The PDK used here is IHP SG13G2 with a modified .lib file: the timing, capacitance and power values were changed, while the .lef, .gds and wire RC files are unchanged. All results below are for the modified .lib, and differ from what the original PDK gives.

==> config.mk <==
export PLATFORM = ihp-sg13g2
export DESIGN_NAME = if_fetch_stage_flat
export DESIGN_NICKNAME = d
export VERILOG_FILES = /design/src/rtl/if_fetch_stage_if.sv /design/src/rtl/if_fetch_stage.sv /design/src/flat_wrapper.sv
export SDC_FILE = /design/constraint.sdc
export NUM_CORES = 1
export LEC_CHECK = 0
export BUFFER_PORTS_ARGS = -buffer_cell sg13g2_buf_2
export CORE_MARGIN = 20
export CORE_UTILIZATION = 45
export DETAILED_ROUTE_END_ITERATION = 10
export LIB_FILES = /design/modified/sg13g2_stdcell_typ_1p20V_25C.lib
export PLACE_DENSITY = 0.7
export SETUP_SLACK_MARGIN = 0.05
export SYNTH_ARGS = -nofsm -noshare
export SYNTH_HDL_FRONTEND = slang
export SYNTH_SLANG_ARGS = --single-unit
==> constraint.sdc <==
create_clock -name clk -period 3.2 [get_ports clk]
set_clock_uncertainty 0.05 [all_clocks]
set_input_delay 0.32 -clock clk [delete_from_list [all_inputs] [get_ports clk]]
set_output_delay 0.32 -clock clk [all_outputs]
set_load 0.02 [all_outputs]
==> src/rtl/if_fetch_stage_if.sv <==
// Signal bundle for the instruction-fetch stage: EX redirect inputs,
// the instruction-memory request/ack port and the IF/ID register outputs.
//
// Memory handshake: the fetch stage raises imem_req with imem_addr and
// holds both steady until the cycle in which imem_ack is high. The
// transfer completes on the clock edge where imem_req && imem_ack,
// and imem_rdata is sampled on that edge. A zero-wait memory may ack
// in the same cycle as the request. The only time imem_req drops without
// an ack is during reset.
interface if_fetch_stage_if;
    // EX-stage redirect
    logic        redirect_valid;
    logic [31:0] redirect_pc;
    logic        ifid_flush;
    // instruction memory port
    logic        imem_req;
    logic [31:0] imem_addr;
    logic        imem_ack;
    logic [31:0] imem_rdata;
    // IF/ID pipeline register
    logic [31:0] instr_id;
    logic [31:0] pc4_id;
    logic        valid_id;

    modport master (
        input  redirect_valid, redirect_pc, ifid_flush, imem_ack, imem_rdata,
        output imem_req, imem_addr, instr_id, pc4_id, valid_id
    );

    modport slave (
        output redirect_valid, redirect_pc, ifid_flush, imem_ack, imem_rdata,
        input  imem_req, imem_addr, instr_id, pc4_id, valid_id
    );
endinterface

==> src/rtl/if_fetch_stage.sv <==
// Instruction-fetch stage of a 5-stage MIPS pipeline. Owns the PC, issues
// one outstanding instruction-memory request at a time, and loads IF/ID.
// A redirect that arrives while a request is still waiting for its ack
// cannot move the address, so the stage parks in SQUASH, lets the old
// request finish, drops its data and then fetches the latest target.
module if_fetch_stage #(
    parameter logic [31:0] RESET_PC = 32'h0000_0000
) (
    input  logic               clk,
    input  logic               rst_n,
    if_fetch_stage_if.master   bus,
    output logic [1:0]         state
);

    typedef enum logic [1:0] {
        BOOT   = 2'd0,
        FETCH  = 2'd1,
        SQUASH = 2'd2
    } st_t;

    st_t         st, st_next;
    logic [31:0] pc, pc_next;
    logic [31:0] tgt, tgt_next;
    logic        load_id;
    logic [31:0] pc_seq;

    // Sequential successor is taken from the word-aligned PC, so an
    // unaligned redirect target still steps to the next word boundary
    // and PC+4 wraps modulo 2^32.
    assign pc_seq = {bus.imem_addr[31:2], 2'b00} + 32'd4;

    assign bus.imem_req  = (st == FETCH) || (st == SQUASH);
    assign bus.imem_addr = {pc[31:2], 2'b00};
    assign state         = st;

    // Next-state, next-PC, pending-target and IF/ID-load decisions.
    always_comb begin
        st_next  = st;
        pc_next  = pc;
        tgt_next = tgt;
        load_id  = 1'b0;
        case (st)
            BOOT: begin
                st_next = FETCH;
                if (bus.redirect_valid) pc_next = bus.redirect_pc;
            end
            FETCH: begin
                if (bus.imem_ack) begin
                    if (bus.redirect_valid) begin
                        // fetched word is wrong-path: discard it
                        pc_next = bus.redirect_pc;
                    end else begin
                        pc_next = pc_seq;
                        load_id = 1'b1;
                    end
                end else if (bus.redirect_valid) begin
                    // address must stay put until the ack; remember target
                    tgt_next = bus.redirect_pc;
                    st_next  = SQUASH;
                end
            end
            SQUASH: begin
                if (bus.imem_ack) begin
                    pc_next = bus.redirect_valid ? bus.redirect_pc : tgt;
                    st_next = FETCH;
                end else if (bus.redirect_valid) begin
                    tgt_next = bus.redirect_pc;
                end
            end
            default: begin
                st_next = BOOT;
            end
        endcase
    end

    // Control state register.
    always_ff @(posedge clk or negedge rst_n) begin
        if (!rst_n) st <= BOOT;
        else        st <= st_next;
    end

    // PC and pending redirect target.
    always_ff @(posedge clk or negedge rst_n) begin
        if (!rst_n) begin
            pc  <= RESET_PC;
            tgt <= 32'h0;
        end else begin
            pc  <= pc_next;
            tgt <= tgt_next;
        end
    end

    // IF/ID register: load a good fetch, otherwise insert a bubble that
    // zeroes the instruction and keeps pc4_id.
    always_ff @(posedge clk or negedge rst_n) begin
        if (!rst_n) begin
            bus.instr_id <= 32'h0;
            bus.pc4_id   <= 32'h0;
            bus.valid_id <= 1'b0;
        end else if (load_id && !bus.ifid_flush) begin
            bus.instr_id <= bus.imem_rdata;
            bus.pc4_id   <= pc_seq;
            bus.valid_id <= 1'b1;
        end else begin
            bus.instr_id <= 32'h0;
            bus.valid_id <= 1'b0;
        end
    end

endmodule

==> src/flat_wrapper.sv <==
// flat-port wrapper written by rule: the top's interface ports become plain ports
module if_fetch_stage_flat 
#(
    parameter logic [31:0] RESET_PC = 32'h0000_0000
)
  (clk, rst_n, state, bus_redirect_valid, bus_redirect_pc, bus_ifid_flush, bus_imem_ack, bus_imem_rdata, bus_imem_req, bus_imem_addr, bus_instr_id, bus_pc4_id, bus_valid_id);
  if_fetch_stage_if bus_i ();
  input  logic clk;
  input  logic rst_n;
  output logic [1:0] state;
  input wire logic [$bits(bus_i.redirect_valid)-1:0] bus_redirect_valid;
  input wire logic [$bits(bus_i.redirect_pc)-1:0] bus_redirect_pc;
  input wire logic [$bits(bus_i.ifid_flush)-1:0] bus_ifid_flush;
  input wire logic [$bits(bus_i.imem_ack)-1:0] bus_imem_ack;
  input wire logic [$bits(bus_i.imem_rdata)-1:0] bus_imem_rdata;
  output wire logic [$bits(bus_i.imem_req)-1:0] bus_imem_req;
  output wire logic [$bits(bus_i.imem_addr)-1:0] bus_imem_addr;
  output wire logic [$bits(bus_i.instr_id)-1:0] bus_instr_id;
  output wire logic [$bits(bus_i.pc4_id)-1:0] bus_pc4_id;
  output wire logic [$bits(bus_i.valid_id)-1:0] bus_valid_id;
  assign bus_i.redirect_valid = bus_redirect_valid;
  assign bus_i.redirect_pc = bus_redirect_pc;
  assign bus_i.ifid_flush = bus_ifid_flush;
  assign bus_i.imem_ack = bus_imem_ack;
  assign bus_i.imem_rdata = bus_imem_rdata;
  assign bus_imem_req = bus_i.imem_req;
  assign bus_imem_addr = bus_i.imem_addr;
  assign bus_instr_id = bus_i.instr_id;
  assign bus_pc4_id = bus_i.pc4_id;
  assign bus_valid_id = bus_i.valid_id;
  if_fetch_stage #(.RESET_PC(RESET_PC)) u_core (.clk(clk), .rst_n(rst_n), .bus(bus_i), .state(state));
endmodule
==> ihp-sg13g2_excerpts/config.mk <==
# From ihp-sg13g2/config.mk (excerpt)
# The design's config.mk overrides what is set with ?=.
export DONT_USE_CELLS += \
sg13g2_lgcp_1 \
sg13g2_sighold \
sg13g2_slgcp_1 \
sg13g2_dfrbp_2
export CORE_MARGIN ?= 17.5
export PLACE_DENSITY ?= 0.65
export MIN_ROUTING_LAYER    ?= Metal2
export MAX_ROUTING_LAYER    ?= Metal5
==> ihp-sg13g2_excerpts/tech.lef <==
# From ihp-sg13g2/lef/sg13g2_tech.lef (excerpt)
LAYER Metal1
  TYPE ROUTING ;
  DIRECTION HORIZONTAL ;
  PITCH 0.42 ;
  WIDTH 0.16 ;
END Metal1
LAYER Metal2
  TYPE ROUTING ;
  DIRECTION VERTICAL ;
  PITCH 0.48 ;
  WIDTH 0.20 ;
END Metal2
LAYER Metal3
  TYPE ROUTING ;
  DIRECTION HORIZONTAL ;
  PITCH 0.42 ;
  WIDTH 0.20 ;
END Metal3
LAYER Metal4
  TYPE ROUTING ;
  DIRECTION VERTICAL ;
  PITCH 0.48 ;
  WIDTH 0.20 ;
END Metal4
LAYER Metal5
  TYPE ROUTING ;
  DIRECTION HORIZONTAL ;
  PITCH 0.42 ;
  WIDTH 0.20 ;
END Metal5
# From ihp-sg13g2/lef/sg13g2_stdcell.lef (excerpt)
SITE CoreSite
  CLASS CORE ;
  SIZE 0.48 BY 3.78 ;
END CoreSite
==> ihp-sg13g2_excerpts/setRC.tcl <==
# From ihp-sg13g2/setRC.tcl (excerpt)
# kohm/um and pF/um, for estimates until the routed wires are extracted.
set_layer_rc -layer Metal2 -resistance 2.53519E-03 -capacitance 1.69121E-04
set_layer_rc -layer Metal3 -resistance 1.54329E-03 -capacitance 1.82832E-04
set_layer_rc -layer Metal4 -resistance 6.31424E-04 -capacitance 1.66454E-04
set_layer_rc -layer Metal5 -resistance 6.84051E-04 -capacitance 8.57431E-05
set_wire_rc -signal -resistance 2.07259E-03 -capacitance 1.73072E-04
set_wire_rc -clock -resistance 2.48603E-03 -capacitance 1.44812E-04
==> ihp-sg13g2_excerpts/modified/cells.lib <==
/* modified .lib: these are not the original PDK's values */
/* Excerpt of the modified library that the flow read. Cells: for some kinds of gate, the type with
   the most total area after synthesis of the first run. Some cells of the worst setup path after
   synthesis of the first run are included. Some of that path's arcs have their delay table, with
   only the index points near the path's slews and loads. Where several tables fit an arc's edges,
   the slowest sets its delay; tables that set no delay on this path are left out. The other tables
   are samples, cut to their first index points. Everything else is left out. */
/* /design/modified/sg13g2_stdcell_typ_1p20V_25C.lib (modified) */
library (sg13g2_stdcell_typ_1p20V_25C) {
  delay_model : table_lookup;
  capacitive_load_unit (1,pf);
  leakage_power_unit : "1pW";
  time_unit : "1ns";
  voltage_unit : "1V";
  input_threshold_pct_fall : 50;
  input_threshold_pct_rise : 50;
  nom_voltage : 1.2;
  output_threshold_pct_fall : 50;
  output_threshold_pct_rise : 50;
  slew_lower_threshold_pct_fall : 20;
  slew_lower_threshold_pct_rise : 20;
  slew_upper_threshold_pct_fall : 80;
  slew_upper_threshold_pct_rise : 80;
  power_lut_template (POWER_7x7ds1) {
    variable_1 : input_transition_time;
    variable_2 : total_output_net_capacitance;
  }
  lu_table_template (TIMING_DELAY_7x7ds1) {
    variable_1 : input_net_transition;
    variable_2 : total_output_net_capacitance;
  }
  power_lut_template (passive_POWER_7x1ds1) {
    variable_1 : input_transition_time;
  }
  cell (sg13g2_a21oi_1) {
    area : 9.072;
    cell_leakage_power : 176.295;
    pin (Y) {
      direction : "output";
      function : "!((A1*A2)+B1)";
      max_capacitance : 0.3;
      timing () {
        related_pin : "A2";
        timing_sense : negative_unate;
        timing_type : combinational;
        cell_fall (TIMING_DELAY_7x7ds1) {
          index_1 ("0.0966, 0.174");
          index_2 ("0.001, 0.0234");
          values ( \
            "0.113865, 0.275665", \
            "0.143586, 0.326439" \
          );
        }
      }
    }
    pin (A1) {
      direction : "input";
      capacitance : 0.00346601;
      rise_capacitance : 0.00343381;
      fall_capacitance : 0.00349821;
    }
    pin (A2) {
      direction : "input";
      capacitance : 0.00350691;
      rise_capacitance : 0.00356019;
      fall_capacitance : 0.00345363;
    }
    pin (B1) {
      direction : "input";
      capacitance : 0.00331003;
      rise_capacitance : 0.00339112;
      fall_capacitance : 0.00322896;
    }
  }
  cell (sg13g2_and2_1) {
    area : 9.072;
    cell_leakage_power : 232.561;
    pin (X) {
      direction : "output";
      function : "(A*B)";
      max_capacitance : 0.3;
      timing () {
        related_pin : "A";
        timing_sense : positive_unate;
        timing_type : combinational;
        cell_rise (TIMING_DELAY_7x7ds1) {
          index_1 ("0.0186, 0.0966");
          index_2 ("0.001, 0.0234, 0.039");
          values ( \
            "0.0822089, 0.167502, 0.221693", \
            "0.122124, 0.208624, 0.262721" \
          );
        }
      }
    }
    pin (A) {
      direction : "input";
      capacitance : 0.00226288;
      rise_capacitance : 0.00226449;
      fall_capacitance : 0.00226126;
    }
    pin (B) {
      direction : "input";
      capacitance : 0.00225715;
      rise_capacitance : 0.00230465;
      fall_capacitance : 0.00220964;
    }
  }
  cell (sg13g2_buf_1) {
    area : 7.2576;
    cell_leakage_power : 215.118;
    pin (X) {
      direction : "output";
      function : "A";
      max_capacitance : 0.3;
      timing () {
        related_pin : "A";
        timing_sense : positive_unate;
        timing_type : combinational;
        cell_fall (TIMING_DELAY_7x7ds1) {
          index_1 ("0.0186, 0.0966");
          index_2 ("0.001, 0.0234");
          values ( \
            "0.0716697, 0.146732", \
            "0.116255, 0.193305" \
          );
        }
      }
    }
    pin (A) {
      direction : "input";
      capacitance : 0.00255763;
      rise_capacitance : 0.00259078;
      fall_capacitance : 0.00252448;
    }
  }
  cell (sg13g2_dfrbpq_1) {
    area : 48.9888;
    cell_leakage_power : 658.566;
    pin (Q) {
      direction : "output";
      function : "IQ";
      max_capacitance : 0.3;
      timing () {
        related_pin : "CLK";
        timing_sense : non_unate;
        timing_type : rising_edge;
        cell_rise (TIMING_DELAY_7x7ds1) {
          index_1 ("0.0186, 0.0966");
          index_2 ("0.039, 0.0648, 0.108");
          values ( \
            "0.482067, 0.61287, 0.830437", \
            "0.551704, 0.681856, 0.899566" \
          );
        }
      }
    }
    pin (CLK) {
      direction : "input";
      capacitance : 0.0026312;
      rise_capacitance : 0.00282088;
      fall_capacitance : 0.00240989;
      internal_power () {
        rise_power (passive_POWER_7x1ds1) {
          index_1 ("0.0186, 0.0966, 0.174");
          values ( \
            "0.00618621, 0.00596988, 0.00598466" \
          );
        }
      }
    }
    pin (D) {
      direction : "input";
      capacitance : 0.00134864;
      rise_capacitance : 0.00133905;
      fall_capacitance : 0.00135823;
    }
    pin (RESET_B) {
      direction : "input";
      capacitance : 0.00483233;
      rise_capacitance : 0.00484176;
      fall_capacitance : 0.00482446;
    }
    ff (IQ,IQN) {
      clear : "RESET_B'";
      clocked_on : "CLK";
      next_state : "D";
    }
  }
  cell (sg13g2_inv_1) {
    area : 5.4432;
    cell_leakage_power : 120.966;
    pin (Y) {
      direction : "output";
      function : "!(A)";
      max_capacitance : 0.3;
      timing () {
        related_pin : "A";
        timing_sense : negative_unate;
        timing_type : combinational;
        cell_rise (TIMING_DELAY_7x7ds1) {
          index_1 ("0.0186, 0.0966");
          index_2 ("0.001, 0.0234, 0.039");
          values ( \
            "0.0240607, 0.0993294, 0.14992", \
            "0.0466051, 0.149033, 0.20164" \
          );
        }
      }
    }
    pin (A) {
      direction : "input";
      capacitance : 0.00237998;
      rise_capacitance : 0.00242294;
      fall_capacitance : 0.00233704;
    }
  }
  cell (sg13g2_mux2_1) {
    area : 18.144;
    cell_leakage_power : 431.093;
    pin (X) {
      direction : "output";
      function : "(!S*A0)+(S*A1)";
      max_capacitance : 0.3;
      timing () {
        related_pin : "A0";
        timing_sense : positive_unate;
        timing_type : combinational;
        cell_rise (TIMING_DELAY_7x7ds1) {
          index_1 ("0.0186, 0.0966");
          index_2 ("0.001, 0.0234, 0.039");
          values ( \
            "0.118199, 0.223855, 0.290267", \
            "0.171331, 0.277485, 0.344041" \
          );
        }
      }
      internal_power () {
        related_pin : "S";
        rise_power (POWER_7x7ds1) {
          index_1 ("0.0186, 0.0966, 0.174");
          index_2 ("0.001, 0.0234, 0.039");
          values ( \
            "0.00771525, 0.00803876, 0.00806214", \
            "0.00763762, 0.00794472, 0.00799436", \
            "0.0076111, 0.00785802, 0.00791038" \
          );
        }
      }
    }
    pin (A0) {
      direction : "input";
      capacitance : 0.00278055;
      rise_capacitance : 0.00282301;
      fall_capacitance : 0.00273808;
    }
    pin (A1) {
      direction : "input";
      capacitance : 0.00288461;
      rise_capacitance : 0.0029269;
      fall_capacitance : 0.00284232;
    }
    pin (S) {
      direction : "input";
      capacitance : 0.00505031;
      rise_capacitance : 0.00509659;
      fall_capacitance : 0.00500403;
    }
  }
  cell (sg13g2_nand2_1) {
    area : 7.2576;
    cell_leakage_power : 220.988;
    pin (Y) {
      direction : "output";
      function : "!(A*B)";
      max_capacitance : 0.3;
    }
    pin (A) {
      direction : "input";
      capacitance : 0.00227988;
      rise_capacitance : 0.00231284;
      fall_capacitance : 0.00224693;
    }
    pin (B) {
      direction : "input";
      capacitance : 0.00235271;
      rise_capacitance : 0.00244586;
      fall_capacitance : 0.00225956;
    }
  }
  cell (sg13g2_nand3_1) {
    area : 9.072;
    pin (Y) {
      direction : "output";
      function : "!(A*B*C)";
      max_capacitance : 0.3;
      timing () {
        related_pin : "A";
        timing_sense : negative_unate;
        timing_type : combinational;
        cell_fall (TIMING_DELAY_7x7ds1) {
          index_1 ("0.0966, 0.174, 0.3294");
          index_2 ("0.001, 0.0234");
          values ( \
            "0.0763627, 0.238789", \
            "0.0941965, 0.277562", \
            "0.118961, 0.342328" \
          );
        }
      }
    }
    pin (A) {
      direction : "input";
      capacitance : 0.00227502;
      rise_capacitance : 0.00230343;
      fall_capacitance : 0.0022466;
    }
    pin (B) {
      direction : "input";
      capacitance : 0.0023775;
      rise_capacitance : 0.00246078;
      fall_capacitance : 0.00229422;
    }
    pin (C) {
      direction : "input";
      capacitance : 0.00235354;
      rise_capacitance : 0.0024492;
      fall_capacitance : 0.00225789;
    }
  }
  cell (sg13g2_nor2_1) {
    area : 7.2576;
    cell_leakage_power : 111.117;
    pin (Y) {
      direction : "output";
      function : "!(A+B)";
      max_capacitance : 0.3;
    }
    pin (A) {
      direction : "input";
      capacitance : 0.0031319;
      rise_capacitance : 0.00310255;
      fall_capacitance : 0.00316126;
    }
    pin (B) {
      direction : "input";
      capacitance : 0.00300663;
      rise_capacitance : 0.00308255;
      fall_capacitance : 0.0029307;
    }
  }
  cell (sg13g2_nor3_1) {
    area : 9.072;
    pin (Y) {
      direction : "output";
      function : "!(A+B+C)";
      max_capacitance : 0.3;
      timing () {
        related_pin : "C";
        timing_sense : negative_unate;
        timing_type : combinational;
        cell_rise (TIMING_DELAY_7x7ds1) {
          index_1 ("0.0186, 0.0966");
          index_2 ("0.001, 0.0234");
          values ( \
            "0.0687125, 0.319879", \
            "0.09991, 0.35665" \
          );
        }
      }
    }
    pin (A) {
      direction : "input";
      capacitance : 0.00310131;
      rise_capacitance : 0.00305923;
      fall_capacitance : 0.00314337;
    }
    pin (B) {
      direction : "input";
      capacitance : 0.00311293;
      rise_capacitance : 0.00310303;
      fall_capacitance : 0.00312284;
    }
    pin (C) {
      direction : "input";
      capacitance : 0.00298572;
      rise_capacitance : 0.00306547;
      fall_capacitance : 0.00290598;
    }
  }
  cell (sg13g2_o21ai_1) {
    area : 9.072;
    cell_leakage_power : 201.358;
    pin (Y) {
      direction : "output";
      function : "!((A1+A2)*B1)";
      max_capacitance : 0.3;
      timing () {
        related_pin : "A1";
        timing_sense : negative_unate;
        timing_type : combinational;
        cell_rise (TIMING_DELAY_7x7ds1) {
          index_1 ("0.0186, 0.0966, 0.174");
          index_2 ("0.001, 0.0234, 0.039");
          values ( \
            "0.0969202, 0.324259, 0.479927", \
            "0.138255, 0.371246, 0.527324", \
            "0.165132, 0.411459, 0.568109" \
          );
        }
      }
      internal_power () {
        related_pin : "B1";
        rise_power (POWER_7x7ds1) {
          index_1 ("0.0186, 0.0966, 0.174");
          index_2 ("0.001, 0.0234");
          values ( \
            "0.000966638, 0.00125977", \
            "0.000879099, 0.00112505", \
            "0.000963732, 0.00104248" \
          );
        }
      }
    }
    pin (A1) {
      direction : "input";
      capacitance : 0.00289953;
      rise_capacitance : 0.00297919;
      fall_capacitance : 0.00281987;
    }
    pin (A2) {
      direction : "input";
      capacitance : 0.00287292;
      rise_capacitance : 0.00303368;
      fall_capacitance : 0.00271215;
    }
    pin (B1) {
      direction : "input";
      capacitance : 0.00276028;
      rise_capacitance : 0.00283767;
      fall_capacitance : 0.00268289;
    }
  }
  cell (sg13g2_or2_1) {
    area : 9.072;
    cell_leakage_power : 181.534;
    pin (X) {
      direction : "output";
      function : "(A+B)";
      max_capacitance : 0.3;
      timing () {
        related_pin : "B";
        timing_sense : positive_unate;
        timing_type : combinational;
        cell_fall (TIMING_DELAY_7x7ds1) {
          index_1 ("0.174, 0.3294");
          index_2 ("0.001, 0.0234, 0.039");
          values ( \
            "0.260193, 0.384437, 0.451803", \
            "0.321367, 0.451197, 0.518971" \
          );
        }
      }
    }
    pin (A) {
      direction : "input";
      capacitance : 0.00251812;
      rise_capacitance : 0.00250849;
      fall_capacitance : 0.00252775;
    }
    pin (B) {
      direction : "input";
      capacitance : 0.00234306;
      rise_capacitance : 0.00239594;
      fall_capacitance : 0.00229018;
    }
  }
  cell (sg13g2_tielo) {
    area : 7.2576;
    cell_leakage_power : 99.4986;
    pin (L_LO) {
      direction : "output";
      function : "0";
    }
  }
  cell (sg13g2_xnor2_1) {
    area : 14.5152;
    cell_leakage_power : 276.569;
    pin (Y) {
      direction : "output";
      function : "!(A^B)";
      max_capacitance : 0.3;
      timing () {
        related_pin : "B";
        timing_sense : positive_unate;
        timing_type : combinational;
        when : "A";
        cell_rise (TIMING_DELAY_7x7ds1) {
          index_1 ("0.0966, 0.174, 0.3294");
          index_2 ("0.001, 0.0234, 0.039");
          values ( \
            "0.187619, 0.315398, 0.396193", \
            "0.22754, 0.35699, 0.438173", \
            "0.283928, 0.418048, 0.498839" \
          );
        }
      }
    }
    pin (A) {
      direction : "input";
      capacitance : 0.00489096;
      rise_capacitance : 0.00491983;
      fall_capacitance : 0.00486208;
    }
    pin (B) {
      direction : "input";
      capacitance : 0.00442683;
      rise_capacitance : 0.00444536;
      fall_capacitance : 0.0044083;
    }
  }
}
# results with the modified .lib
# Word level (Yosys, flattened, before mapping)
# Cells that the tools add are included.
# totals
register_bits	131
inputBits	69
output_inout_bits	100
elab_cells	39
# op_classes
addsub	1
n_eq_ne	7
n_mux	15
bitwise	1
reduce_logical	9
# ops
cell	count
two-way mux 32 bit	6
one-hot mux 32 bit (3 select lines)	1
adder 32 x 3 -> 32 bit, second input constant	1
inequality test 2 bit, second input constant	5
two-way mux 2 bit	3
one-hot mux 2 bit (3 select lines)	1
two-way mux 1 bit	4
AND reduction 4 bit	1
AND reduction 3 bit	1
nonzero test 3 bit	1
== test 2 x 1 -> 1 bit, second input constant	1
== test 2 bit, second input constant	1
zero test 2 bit	1
AND reduction 2 bit	1
OR reduction 2 bit	1
logical AND 1 bit	1
zero test 1 bit	1
logical OR 1 bit	1
NOT 1 bit	1

# Logic depth before layout (Yosys ltp)
# Gate-level depths: netlist of the first run.
# logic_depth
word_depth	5
ltp_mapped	9
ltp_nobuf	6

# Worst setup path before layout of the first run
# Ideal clock, no wire load.
# synth_timing
path_kind	register to register
start	register u_core.pc[11]
end	register, netlist name u_core.bus.pc4_id[21]
setup_ns	0.264
arrival_time_ns	2.151
required_ns	2.886
slack_ns	0.735
stages_incl_launch_ff	9
path_buffers	2
synth_period_minus_slack_ns	2.465
cell_sequence	dfrbpq_1 nand3_1 or2_1 buf_4 or4_1 buf_1 nor3_1 xnor2_1 a21oi_1
# synth_via
elab_chain_len	1
# synth_lines
item	line_no	source
start: declaration	if_fetch_stage.sv:22	logic [31:0] pc, pc_next;
start signal: assignment	if_fetch_stage.sv:88	pc <= pc_next;
adder 32 x 3 -> 32 bit	if_fetch_stage.sv:30	assign pc_seq = {bus.imem_addr[31:2], 2'b00} + 32'd4;
# Every way passes these cells.
# A chain may end at the register's enable or synchronous reset.

# Worst setup path after layout of the first run
# layout_timing
start	register u_core.st[0], in the netlist u_core.state[0]
end	register, netlist name u_core.bus.pc4_id[12]
# layout_via
elab_chain_len	3
# layout_lines
item	line_no	source
start: declaration	if_fetch_stage.sv:21	st_t st, st_next;
start signal: assignment	if_fetch_stage.sv:79	else st <= st_next;
== test 2 x 1 -> 1 bit	if_fetch_stage.sv:42	case (st)
two-way mux 1 bit	if_fetch_stage.sv:42	
logical AND 1 bit	if_fetch_stage.sv:100	end else if (load_id && !bus.ifid_flush) begin
# Every way passes these cells.

# The excerpt's cells in the synthesized netlist of the first run
# synth_cells_by_type
cell_type	count	total_area_um2
dfrbpq_1	125	6123.6
mux2_1	36	653.2
o21ai_1	63	571.5
a21oi_1	61	553.4
nor2_1	67	486.3
and2_1	44	399.2
buf_1	49	355.6
xnor2_1	23	333.8
nor3_1	20	181.4
inv_1	23	125.2
nand2_1	15	108.9
nand3_1	12	108.9
or2_1	6	54.4
tielo	1	7.3
other types (17)	106	1283.7
all cells	651	11346.4

# Worst setup path after synthesis of the first run, arc by arc
# Ideal clock, no wire load.
# synth_launch
path_kind	register to register
launch_clock_arrival_ns	0.0000
# synth_arcs
cell_type	pins	edges	in_slew_ns	fanout	output_load_pF	cell_delay_ns	out_arrival_ns
dfrbpq_1	CLK->Q	rise->rise	0.0000	8	0.0406	0.4738	0.4738
nand3_1	A->Y	rise->fall	0.3134	3	0.0113	0.2176	0.6915
or2_1	B->X	fall->fall	0.1779	1	0.0040	0.2784	0.9699
buf_4	A->X	fall->fall	0.0654	4	0.0147	0.1285	1.0984
or4_1	B->X	fall->fall	0.0380	1	0.0025	0.3586	1.4570
buf_1	A->X	fall->fall	0.0754	5	0.0139	0.1483	1.6053
nor3_1	C->Y	fall->rise	0.0724	2	0.0075	0.1640	1.7693
xnor2_1	B->Y	rise->rise	0.1721	1	0.0036	0.2414	2.0106
a21oi_1	A2->Y	rise->fall	0.1590	1	0.0014	0.1407	2.1513
# synth_path_end
arrival_time_ns	2.1513
required_ns	2.8864
slack_ns	0.7351

# results with the modified .lib
==> reports/results.ini, run 1 <==
[pwr]
swShare_pct=35.4
p_comb_share_pct=23.0
power_switching_mw=1.42
vdd_drop_max_uv=4210
intPower_mw=2.59
power_frac_seq_pct=40.9
clkPwrFrac_pct=36.0
p_per_area_nw_per_um2=266
p_leak_nw=1220

[clock_tree]
numCtsBuffers=49
clk_latency_ns=0.55
cts_tree=done
cts_resized=0
max-clock-path-buffers=3
clkSlewWorstSetupHoldPaths_ns=0.03
cts.sinks=125
cts.htree.levels=5
clockRootBuffer=buf_8

[worst_setup_path]
path_class=reg -> reg
cp_slowest_cell=nor3_1
crit_family=simple AND/OR/NAND/NOR gates
cp_data_arrival_time_ns=3.12
critPathRequiredTime_ns=3.47
crit_path_start_kind=flip-flop
slowest_delay_ns=0.49
cp_max_fo=8
cp_cell_sequence=nor2b_1 > nand2_1 > nor3_1 > buf_1 > buf_1 > mux2_1
worst-path-buf-inv=2
crit_path_frequent_cell=buf_1
worst_setup_path_end_kind=flip-flop

[floorplan]
dieArea_sq_um=39500
num_rows=41
die_h_microns=199
taps=0
die_w_microns=199
ios=169
coreArea_sq_um=24500
start_util_pct=46.2

[global_routing]
metal3_usage_pct=15.6
grt_usage_pct=9.45
grtUsagemetal4_pct=0.295
grt.busiest_layer=Metal2
grt_pass1_vias=5891
grt_pass1_wl_mm=42.1
grt.overflow.total=0
grt_max_degree=17
antenna_found_initial=0
metal2_usage_pct=22.8

[status]
status=finished, violations left
violations=max-fanout violations

[timing]
layout_setup_ws_ns=0.355
final-hold-violation-count=0
maxSlewViolCount=0
worst_pin_slew_ns=0.517
slew_headroom_pct=79.4
hold_ws_ns=0.0354
setup-tns-final_ns=0
finalCritPeriodShare_pct=88.9
min_period_ns=2.84
rsz0062_at_grt=false
setup_violations=0
drv_fanout=1
max_clock_freq_ghz=0.352

[synth]
netlist_area_sq_um=11300
synth_warnings=1
synthCells=651
yosys_most_used_dff=dfrbpq_1
synth_cell_types=31
syn_area_per_cell_sq_um=17.4
ys_seq_elements=125
yosysSeqAreaShare_pct=54.0

[drt]
dr_total_vias=5783
first_pass_iters=4
drc=0
routedWlPerCell_microns=30.3
wl_mm=28.2
vias_per_cell=6.21
drt_iter0_drc=312
postRouteAntennaNets=0

[final_layout]
layout_commonest_cell=buf_2
layout.nets=999
final_cell_count_no_fill=931
diodes=0
syn_to_final_growth_pct=33.0
drive_gt1_share_pct=23.3
final_cell_mix=buf_2 (165), dfrbpq_1 (125), buf_1 (85)
postLayoutCellArea_sq_um=15100

[placed_design]
dp_cells=846
routabilityCongestion=0.579
placed_area_sq_um=13000
dp_hpwl_mm=21.3
port_buffers=162
place_ws_ns=0.388

[worst_hold_path]
hold_path.class=in -> reg

[flow_run]
cap_violations=0

## flip-flops by register name (all words and copies together) (netlist names)
name / count
u_core.bus.instr_id: 32
u_core.bus.valid_id: 1
u_core.state: 2
u_core.tgt: 30
u_core.pc: 30
u_core.bus.pc4_id: 30
## path summary, 6_finish.rpt
path	startpoint	endpoint	slack, ns	cells past startpoint
worst max-delay path	u_core.state[0]	u_core.bus.pc4_id[12]	0.36	6
worst min-delay path	bus_redirect_pc[2]	u_core.tgt[2]	0.04	2
worst max register to register	u_core.state[0]	u_core.bus.pc4_id[12]	0.36	6
worst min register to register	u_core.bus.pc4_id[11]	u_core.bus.pc4_id[11]	0.49	2
max in group asynchronous	rst_n	u_core.tgt[8]	1.93	4
min in group asynchronous	rst_n	u_core.pc[12]	0.16	1
## layer usage
layer   routed length, microns  share of wire [%]
Metal2                   13900                 49
Metal3                   13400                 48
Metal4                     890                3.2
Metal5                       0                  0
## kinds of logic after synthesis
| family | after synthesis | synth area share [%] |
|---|---|---|
| mux | 36 | 5.76 |
| xor+xnor | 29 | 3.71 |
| buf+inv | 78 | 4.89 |
| compound gates | 176 | 15.7 |
| other cells | 1 | 0.0640 |
| flops | 125 | 54.0 |
| simple gates | 206 | 15.9 |
## timing repair
action                                 in CTS  in global routing
setup buffers                               0                  0
endpoints found under the hold margin      33                  0
hold buffers                               33                  0
## Yosys cell counts, drive strengths merged (8+ instances only)
cell    number  share of area [%]
a21o         8               0.90
a21oi       62                5.0
a221oi      20                2.6
a22oi       23                2.2
and2        44                3.5
buf         55                3.8
dfrbpq     125                 54
inv         23                1.1
mux2        36                5.8
nand2       15               0.96
nand2b      11               0.88
nand3       12               0.96
nor2        67                4.3
nor2b        9               0.72
nor3        20                1.6
o21ai       63                5.0
xnor2       23                2.9
## final cells by class
type / count / area [sq um]
fill: 1218 / 9450
multi-input combinational: 447 / 4660
tie: 4 / 29.0
clock buffer: 52 / 1530
inverter: 23 / 125
sequential: 125 / 6120
timing repair buffer: 280 / 2630
## per-stage QoR
| step | total power [mW] | util [%] |
|---|---|---|
| 2_1_floorplan | 2.16 | - |
| 3_3_place_gp | 2.53 | 53.1 |
| 3_5_place_dp | 2.56 | 53.1 |
| 4_1_cts | 4.03 | 61.5 |
| 5_1_grt | 4.24 | 61.5 |
| 6_report | 4.01 | 61.5 |
## power by group through the flow
stage,combinational (mW),clock [mW],sequential [mW]
finish,0.924,1.45,1.64
CTS,0.934,1.45,1.64
global route,1.02,1.54,1.68
global placement,0.899,0,1.63
floorplan,0.400,0,1.76
detailed placement,0.910,0,1.65
Power figures use the tool's default switching activity.
==> run 2: changes to the inputs <==
==> constraint.sdc (replaced) <==
create_clock -name clk -period 2.9 [get_ports clk]
set_clock_uncertainty 0.05 [all_clocks]
set_input_delay 0.29 -clock clk [delete_from_list [all_inputs] [get_ports clk]]
set_output_delay 0.29 -clock clk [all_outputs]
set_load 0.02 [all_outputs]
# results with the modified .lib
==> run 2 against run 1 <==
Effect of this change: the run still ends with max-fanout violations unresolved; die area did not move; wire length rose by 1.4%; register-to-register slack got worse by 0.17 ns; final area rose by 1.1%; critical path depth did not move; largest cell class unchanged; highest routed layer unchanged.
==> reports/results.ini, run 2 (synthesized netlist as in run 1, its figures left out) <==
[status]
status=finished, violations left  ; unchanged
violations=max-fanout violations  ; unchanged

[global_routing]
grt_pass1_vias=5907  ; was 5,891
grt_pass1_wl_mm=43.2  ; was 42.1 mm
antenna_found_initial=0  ; unchanged
grt_usage_pct=9.64  ; was 9.45%
grt.overflow.total=0  ; unchanged
grt_max_degree=17  ; unchanged

[drt]
routedWlPerCell_microns=30.3  ; about the same
wl_mm=28.6  ; was 28.2 mm
drt_iter0_drc=357  ; was 312
route.metal3.wl_mm=13.1  ; was 13.4 mm
top_layer_used=Metal4  ; unchanged
dr_total_vias=5725  ; was 5,783
wl_metal4_mm=1.07  ; was 890 microns
first_pass_iters=4  ; unchanged
wl_metal2_mm=14.5  ; was 13.9 mm
postRouteAntennaNets=0  ; unchanged
vias_per_cell=6.07  ; was 6.21
drc=0  ; unchanged

[worst_setup_path]
cp_max_fo=5  ; was 8
r2r-end=u_core.bus.pc4_id[21]  ; was u_core.bus.pc4_id[12]
path_class=reg -> reg  ; unchanged
worst_setup_path_end_kind=flip-flop  ; unchanged
r2r_cells=6  ; unchanged
critPathRequiredTime_ns=3.15  ; was 3.47 ns
r2r_setup_slack_ns=0.19  ; was 0.36 ns
crit_path_start_kind=flip-flop  ; unchanged
reg2reg_from=u_core.pc[13]  ; was u_core.state[0]
cp_data_arrival_time_ns=2.96  ; was 3.12 ns

[clock_tree]
cts.sinks=125  ; unchanged
numCtsBuffers=49  ; unchanged
cts_tree=done  ; unchanged
max-clock-path-buffers=3  ; unchanged
cts_setup_buffers=0  ; unchanged
clkSlewWorstSetupHoldPaths_ns=0.03  ; about the same
clockRootBuffer=buf_8  ; unchanged
clk_latency_ns=0.55  ; about the same
cts.htree.levels=5  ; unchanged

[timing]
rsz0062_at_grt=false  ; unchanged
slew_headroom_pct=79.5  ; was 79.4%
max_clock_freq_ghz=0.369  ; was 0.352 GHz
maxSlewViolCount=0  ; unchanged
layout_setup_ws_ns=0.190  ; was 0.355 ns
drv_fanout=1  ; unchanged
final-hold-violation-count=0  ; unchanged
setup_violations=0  ; unchanged
min_period_ns=2.71  ; was 2.84 ns
setup-tns-final_ns=0  ; unchanged
worst_pin_slew_ns=0.514  ; was 0.517 ns
finalCritPeriodShare_pct=93.4  ; was 88.9%

[floorplan]
dieArea_sq_um=39500  ; unchanged
die_h_microns=199  ; unchanged
start_util_pct=46.2  ; unchanged
die_w_microns=199  ; unchanged
coreArea_sq_um=24500  ; unchanged
num_rows=41  ; unchanged
taps=0  ; unchanged
ios=169  ; unchanged

[pwr]
clkPwrFrac_pct=36.0  ; about the same
p_per_area_nw_per_um2=291  ; was 266 nW/um^2
p_comb_share_pct=23.5  ; was 23.0%
swShare_pct=35.4  ; about the same
power_switching_mw=1.57  ; was 1.42 mW
power_frac_seq_pct=40.6  ; was 40.9%
intPower_mw=2.86  ; was 2.59 mW
vdd_drop_max_uv=9470  ; was 4210 uV
p_leak_nw=1210  ; was 1220 nW

[placed_design]
dp_hpwl_mm=21.8  ; was 21.3 mm
routabilityCongestion=0.576  ; was 0.579
port_buffers=162  ; unchanged
placed_area_sq_um=13100  ; was 13,000 sq um
place_ws_ns=0.0910  ; was 0.388 ns

[final_layout]
seqCellArea_sq_um=6120  ; unchanged
diodes=0  ; unchanged
fillCellCount=1194  ; was 1,218
multiInputGateArea_sq_um=4670  ; was 4660 sq um
final_cell_mix=buf_2 (168), dfrbpq_1 (125), buf_1 (88)  ; was buf_2 (165), dfrbpq_1 (125), buf_1 (85)
layout_commonest_cell=buf_2  ; unchanged
syn_to_final_growth_pct=34.5  ; was 33.0%
layout.nets=1011  ; was 999
postLayoutCellArea_sq_um=15300  ; was 15,100 sq um
largest_register_ffs=32  ; unchanged
drive_gt1_share_pct=23.6  ; was 23.3%
largest-register=u_core.bus.instr_id  ; unchanged

[worst_hold_path]
min-delay-start=bus_redirect_pc[2]  ; unchanged
hold_path.class=in -> reg  ; unchanged
holdPathStages=2  ; unchanged
hold_path_end=u_core.tgt[2]  ; unchanged

[flow_run]
cap_violations=0  ; unchanged

[run 2: worst max-delay path: stages, from the launching register on]
cell	delay [ns]
dfrbpq_1	0.43
nand3_1	0.25
or2_1	0.42
or4_1	0.60
nor3_1	0.28
xnor2_1	0.28
a21oi_1	0.16
[run 2: what timing repair did]
| item | 4_1_cts | 5_1_grt |
|---|---|---|
| hold buffers | 35 | 2 |
| endpoints found under the hold margin | 35 | 2 |
| setup endpoints to repair | 0 | 55 |
| gates resized for setup | 0 | 1 |
[run 2: how the worst max path moves through the flow]
stage | slack, ns | end | start
floorplan | 0.44 | u_core.bus.pc4_id[21] | u_core.pc[11]
global placement | 0.25 | u_core.bus.instr_id[11] | u_core.state[0]
detailed placement | 0.09 | u_core.bus.pc4_id[13] | u_core.state[0]
CTS | 0.07 | u_core.bus.pc4_id[13] | u_core.state[0]
global route | 0.09 | u_core.bus.pc4_id[28] | u_core.pc[13]
finish | 0.19 | u_core.bus.pc4_id[21] | u_core.pc[13]
[run 2: through the flow]
step	std cells	hold WS [ns]	util, %	total power [mW]
after detailed placement	854	0.462	53.5	2.84
after CTS	941	0.00104	62.0	4.46
after floorplan	654	0.371	-	2.38
after global placement	854	0.461	53.5	2.80
after global routing	943	0.000777	62.2	4.69
final	943	0.0181	62.2	4.44
[run 2: power by group through the flow]
stage          Clock (mW)  Combinational, mW  Sequential [mW]
4_1_cts              1.60               1.05             1.80
6_report             1.60               1.04             1.80
3_3_place_gp            0               1.01             1.79
5_1_grt              1.69               1.16             1.84
2_1_floorplan           0              0.441             1.94
3_5_place_dp            0               1.03             1.81
[run 2: area by class of cell]
type	count	share of cell area, %
tie	4	0.190
timing repair buffer	292	18.3
sequential	125	40.1
multi-input combinational	447	30.6
clock buffer	52	10.0
inverter	23	0.820
[run 2: per-layer routing]
metal   vias up  track usage (%)
Metal1     2952                -
Metal2     2615             24.0
Metal3      158             15.4
Metal4        0            0.182
Metal5        -                0
==> run 3: changes to the inputs <==
--- a/config.mk
+++ b/config.mk
@@ -5,12 +5,14 @@
 export SDC_FILE = /design/constraint.sdc
 export NUM_CORES = 1
 export LEC_CHECK = 0
-export BUFFER_PORTS_ARGS = -buffer_cell sg13g2_buf_2
+export ABC_AREA = 1
+export BUFFER_PORTS_ARGS = -buffer_cell sg13g2_buf_4
+export CORE_ASPECT_RATIO = 1.75
 export CORE_MARGIN = 20
 export CORE_UTILIZATION = 45
 export DETAILED_ROUTE_END_ITERATION = 10
 export LIB_FILES = /design/modified/sg13g2_stdcell_typ_1p20V_25C.lib
-export PLACE_DENSITY = 0.7
+export PLACE_DENSITY = 0.71
 export SETUP_SLACK_MARGIN = 0.05
 export SYNTH_ARGS = -nofsm -noshare
 export SYNTH_HDL_FRONTEND = slang
# results with the modified .lib
==> run 3 against run 2 <==
Effect of this change: the run ends with max-fanout violations, negative setup slack unresolved; total power is 24% higher; sequential cell count stayed put; register-to-register slack got worse by 0.19 ns; wire length fell by 8.2%; clock power about the same; critical path depth increased by 12; sequential share of layout area down 1.0 points; worst setup slack worse by 0.19 ns; critical endpoint is now u_core.pc[28].
==> reports/results.ini, run 3 <==
[drt]
route.metal3.wl_mm=11.8  ; was 13.1 mm
vias_per_cell=5.61  ; was 6.07
wl_mm=26.3  ; was 28.6 mm
postRouteAntennaNets=0  ; unchanged
drc=0  ; unchanged
dr_total_vias=5328  ; was 5,725
first_pass_iters=4  ; unchanged
drt_iter0_drc=272  ; was 357
wl_metal4_microns=641  ; was 1.07 mm
wl_metal2_mm=13.9  ; was 14.5 mm
routedWlPerCell_microns=27.7  ; was 30.3 microns

[timing]
rsz0062_at_grt=true  ; was false
finalCritPeriodShare_pct=100  ; was 93.4%
layout_setup_ws_ns=-0.00184  ; was 0.190 ns
min_period_ns=2.90  ; was 2.71 ns
drv_fanout=1  ; unchanged
max_clock_freq_ghz=0.345  ; was 0.369 GHz
slew_headroom_pct=85.2  ; was 79.5%
worst_pin_slew_ns=0.370  ; was 0.514 ns
setup_violations=1  ; was 0
maxSlewViolCount=0  ; unchanged
setup-tns-final_ns=-0.00184  ; was 0 ns
final-hold-violation-count=0  ; unchanged

[clock_tree]
numCtsBuffers=49  ; unchanged
clockRootBuffer=buf_8  ; unchanged
clkSlewWorstSetupHoldPaths_ns=0.03  ; about the same
cts_tree=done  ; unchanged
max-clock-path-buffers=3  ; unchanged
cts.sinks=125  ; unchanged
clk_latency_ns=0.56  ; was 0.55 ns
cts.htree.levels=5  ; unchanged

[synth]
synthMuxAreaShare_pct=5.58  ; was 5.76%
yosysSeqAreaShare_pct=57.1  ; was 54.0%
synthCells=636  ; was 651
synth_compound_area_share_pct=7.44  ; was 15.7%
synth_most_common_cell=nand2_1  ; was dfrbpq_1
netlist_top_cells_area=dfrbpq_1 (57%), nand2_1 (9.8%), mux2_1 (5.6%)  ; was dfrbpq_1 (54%), mux2_1 (5.8%), o21ai_1 (5.0%)
yosys.area.top_type=dfrbpq_1  ; unchanged
ys_seq_elements=125  ; unchanged
synth_cell_types=25  ; was 31
synthDominantCellAreaShare_pct=57.1  ; was 54.0%
synth_comb_area_leader=simple AND/OR/NAND/NOR gates  ; unchanged
synth_commonest_cells=nand2_1 (145), dfrbpq_1 (125), inv_1 (87)  ; was dfrbpq_1 (125), nor2_1 (67), o21ai_1 (63)
synth_warnings=1  ; unchanged
netlist_area_sq_um=10700  ; was 11,300 sq um
syn_area_per_cell_sq_um=16.9  ; was 17.4 sq um
synth_xor_area_share_pct=2.98  ; was 3.71%
yosys.area_share.simple_pct=19.2  ; was 15.9%
yosys_most_used_dff=dfrbpq_1  ; unchanged

[global_routing]
grt.busiest_layer=Metal2  ; unchanged
antenna_found_initial=0  ; unchanged
grt_usage_pct=9.42  ; was 9.64%
metal3_usage_pct=14.4  ; was 15.4%
metal2_usage_pct=24.2  ; was 24.0%
grtUsagemetal4_pct=0.228  ; was 0.182%
grt.overflow.total=0  ; unchanged
grt_pass1_wl_mm=40.1  ; was 43.2 mm
grt_pass1_vias=5622  ; was 5,907
grt_max_degree=17  ; unchanged

[pwr]
clkPwrFrac_pct=29.0  ; was 36.0%
swShare_pct=38.8  ; was 35.4%
p_leak_nw=1090  ; was 1210 nW
intPower_mw=3.37  ; was 2.86 mW
p_per_area_nw_per_um2=352  ; was 291 nW/um^2
power_mw=5.51  ; was 4.44 mW
power_frac_seq_pct=37.6  ; was 40.6%
power_switching_mw=2.14  ; was 1.57 mW
p_comb_share_pct=33.3  ; was 23.5%
vdd_drop_max_uv=5280  ; was 9470 uV

[worst_setup_path]
cp_cell_sequence=nand3_1 > nor2b_2 > nand4_1 > nor2b_2 > nand4_1 > nor2b_2 > nand4_1 > nor2b_2 > nand4_1 > buf_4 > nor3_2 > buf_1 > nand2_2 > nand2_2 > nand3_1 > nand2_1 > nand2_2 > inv_2  ; was nand3_1 > or2_1 > or4_1 > nor3_1 > xnor2_1 > a21oi_1
cp_max_fo=4  ; was 5
cp_slowest_cell=dfrbpq_1  ; was or4_1
critPathRequiredTime_ns=3.20  ; was 3.15 ns
path_class=reg -> reg  ; unchanged
worst_setup_path_end_kind=flip-flop  ; unchanged
slowest_delay_ns=0.33  ; was 0.60 ns
crit_path_start_kind=flip-flop  ; unchanged
cp_data_arrival_time_ns=3.20  ; was 2.96 ns

[final_layout]
final_cell_count_no_fill=949  ; was 943
final_cell_mix=buf_4 (163), nand2_1 (139), dfrbpq_1 (125)  ; was buf_2 (168), dfrbpq_1 (125), buf_1 (88)
layout.nets=1017  ; was 1,011
syn_to_final_growth_pct=46.1  ; was 34.5%
layout_commonest_cell=buf_4  ; was buf_2
postLayoutCellArea_sq_um=15700  ; was 15,300 sq um
largest-register=u_core.bus.instr_id  ; unchanged
largest_register_ffs=32  ; unchanged
drive_gt1_share_pct=25.1  ; was 23.6%
fillCellCount=1083  ; was 1,194
diodes=0  ; unchanged

[placed_design]
dp_cells=846  ; was 854
dp_hpwl_mm=19.8  ; was 21.8 mm
placed_area_sq_um=13400  ; was 13,100 sq um
port_buffers=162  ; unchanged
place_ws_ns=-0.0264  ; was 0.0910 ns
routabilityCongestion=0.533  ; was 0.576

[status]
violations=max-fanout violations, negative setup slack  ; was max-fanout violations
status=finished, violations left  ; unchanged

[floorplan]
die_h_microns=244  ; was 199 microns
start_util_pct=46.1  ; was 46.2%
coreArea_sq_um=23300  ; was 24,500 sq um
die_w_microns=157  ; was 199 microns
taps=0  ; unchanged
num_rows=53  ; was 41
ios=169  ; unchanged
dieArea_sq_um=38300  ; was 39,500 sq um

[worst_hold_path]
hold_path.class=in -> reg  ; unchanged

[flow_run]
cap_violations=0  ; unchanged

[run 3: cell count changes after synthesis, moves of 17 or more]
cell	before	now
nand2_1	15	145
a21oi_1	61	0
inv_1	23	87
nand4_1	6	25
a22oi_1	23	5
nor3_1	20	1
and2_1	44	0
buf_1	49	32
nor2b_1	9	33
nor2_1	67	8
[run 3: per-stage QoR]
step	hold slack, ns	util, %
finish	0.0218	67.3
global route	0.00254	67.3
CTS	0.00565	67.1
detailed placement	0.451	57.5
global placement	0.432	57.5
floorplan	0.377	-
[run 3: area by class of cell]
cell class / instances / area [sq um] / share of cell area (%)
sequential: 125 / 6120 / 39.1
multi-input combinational: 384 / 3800 / 24.2
timing repair buffer: 294 / 3680 / 23.5
clock buffer: 52 / 1530 / 9.78
inverter: 90 / 504 / 3.22
tie: 4 / 29.0 / 0.185
[run 3: cell families (layout without fill, tap and decap cells)]
group | Yosys count | count (layout)
DFF | 125 | 125
xor gates and xnor gates | 22 | 22
other | 1 | 4
buffers and inverters | 126 | 436
and+or+nand+nor | 249 | 249
AOI/OAI and AO/OA | 80 | 80
muxes | 33 | 33
[run 3: routing by layer]
layer / share of wire, % / vias up
Metal1: - / 2771
Metal5: 0 / -
Metal3: 45 / 104
Metal4: 2.4 / 0
Metal2: 53 / 2453
[run 3: worst max-delay path, delay by kind of cell, from the launching register on]
family                 cells  cell delay (ns)
DFF                        1             0.33
and+or+nand+nor           15             1.96
buffers and inverters      3             0.37
[run 3: repair_timing]
| action | in CTS | in global routing |
|---|---|---|
| setup buffers | 9 | 8 |
| setup endpoints to repair | 8 | 25 |
| cloned | 0 | 0 |
| hold buffers | 39 | 0 |
| gates resized for setup | 0 | 8 |
| hold endpoints to repair | 41 | 0 |
| pin swaps | 2 | 9 |
[run 3: power groups by stage]
stage	sequential [mW]	combinational (mW)	clock, mW
global placement	2.07	1.75	0
detailed placement	2.09	1.80	0
finish	2.07	1.84	1.60
CTS	2.08	1.84	1.61
global route	2.13	2.06	1.71
floorplan	2.25	0.808	0
[run 3: final timing paths]
check | startpoint | endpoint | slack, ns | depth (start not counted)
worst max-delay path | u_core.pc[4] | u_core.pc[28] | -0.002 | 18
worst min-delay path | bus_redirect_pc[14] | u_core.tgt[14] | 0.02 | 2
worst max register to register | u_core.pc[4] | u_core.pc[28] | -0.002 | 18
worst min register to register | u_core.tgt[16] | u_core.tgt[16] | 0.46 | 2
max in group asynchronous | rst_n | u_core.bus.instr_id[23] | 1.73 | 4
min in group asynchronous | rst_n | u_core.bus.pc4_id[7] | 0.25 | 2
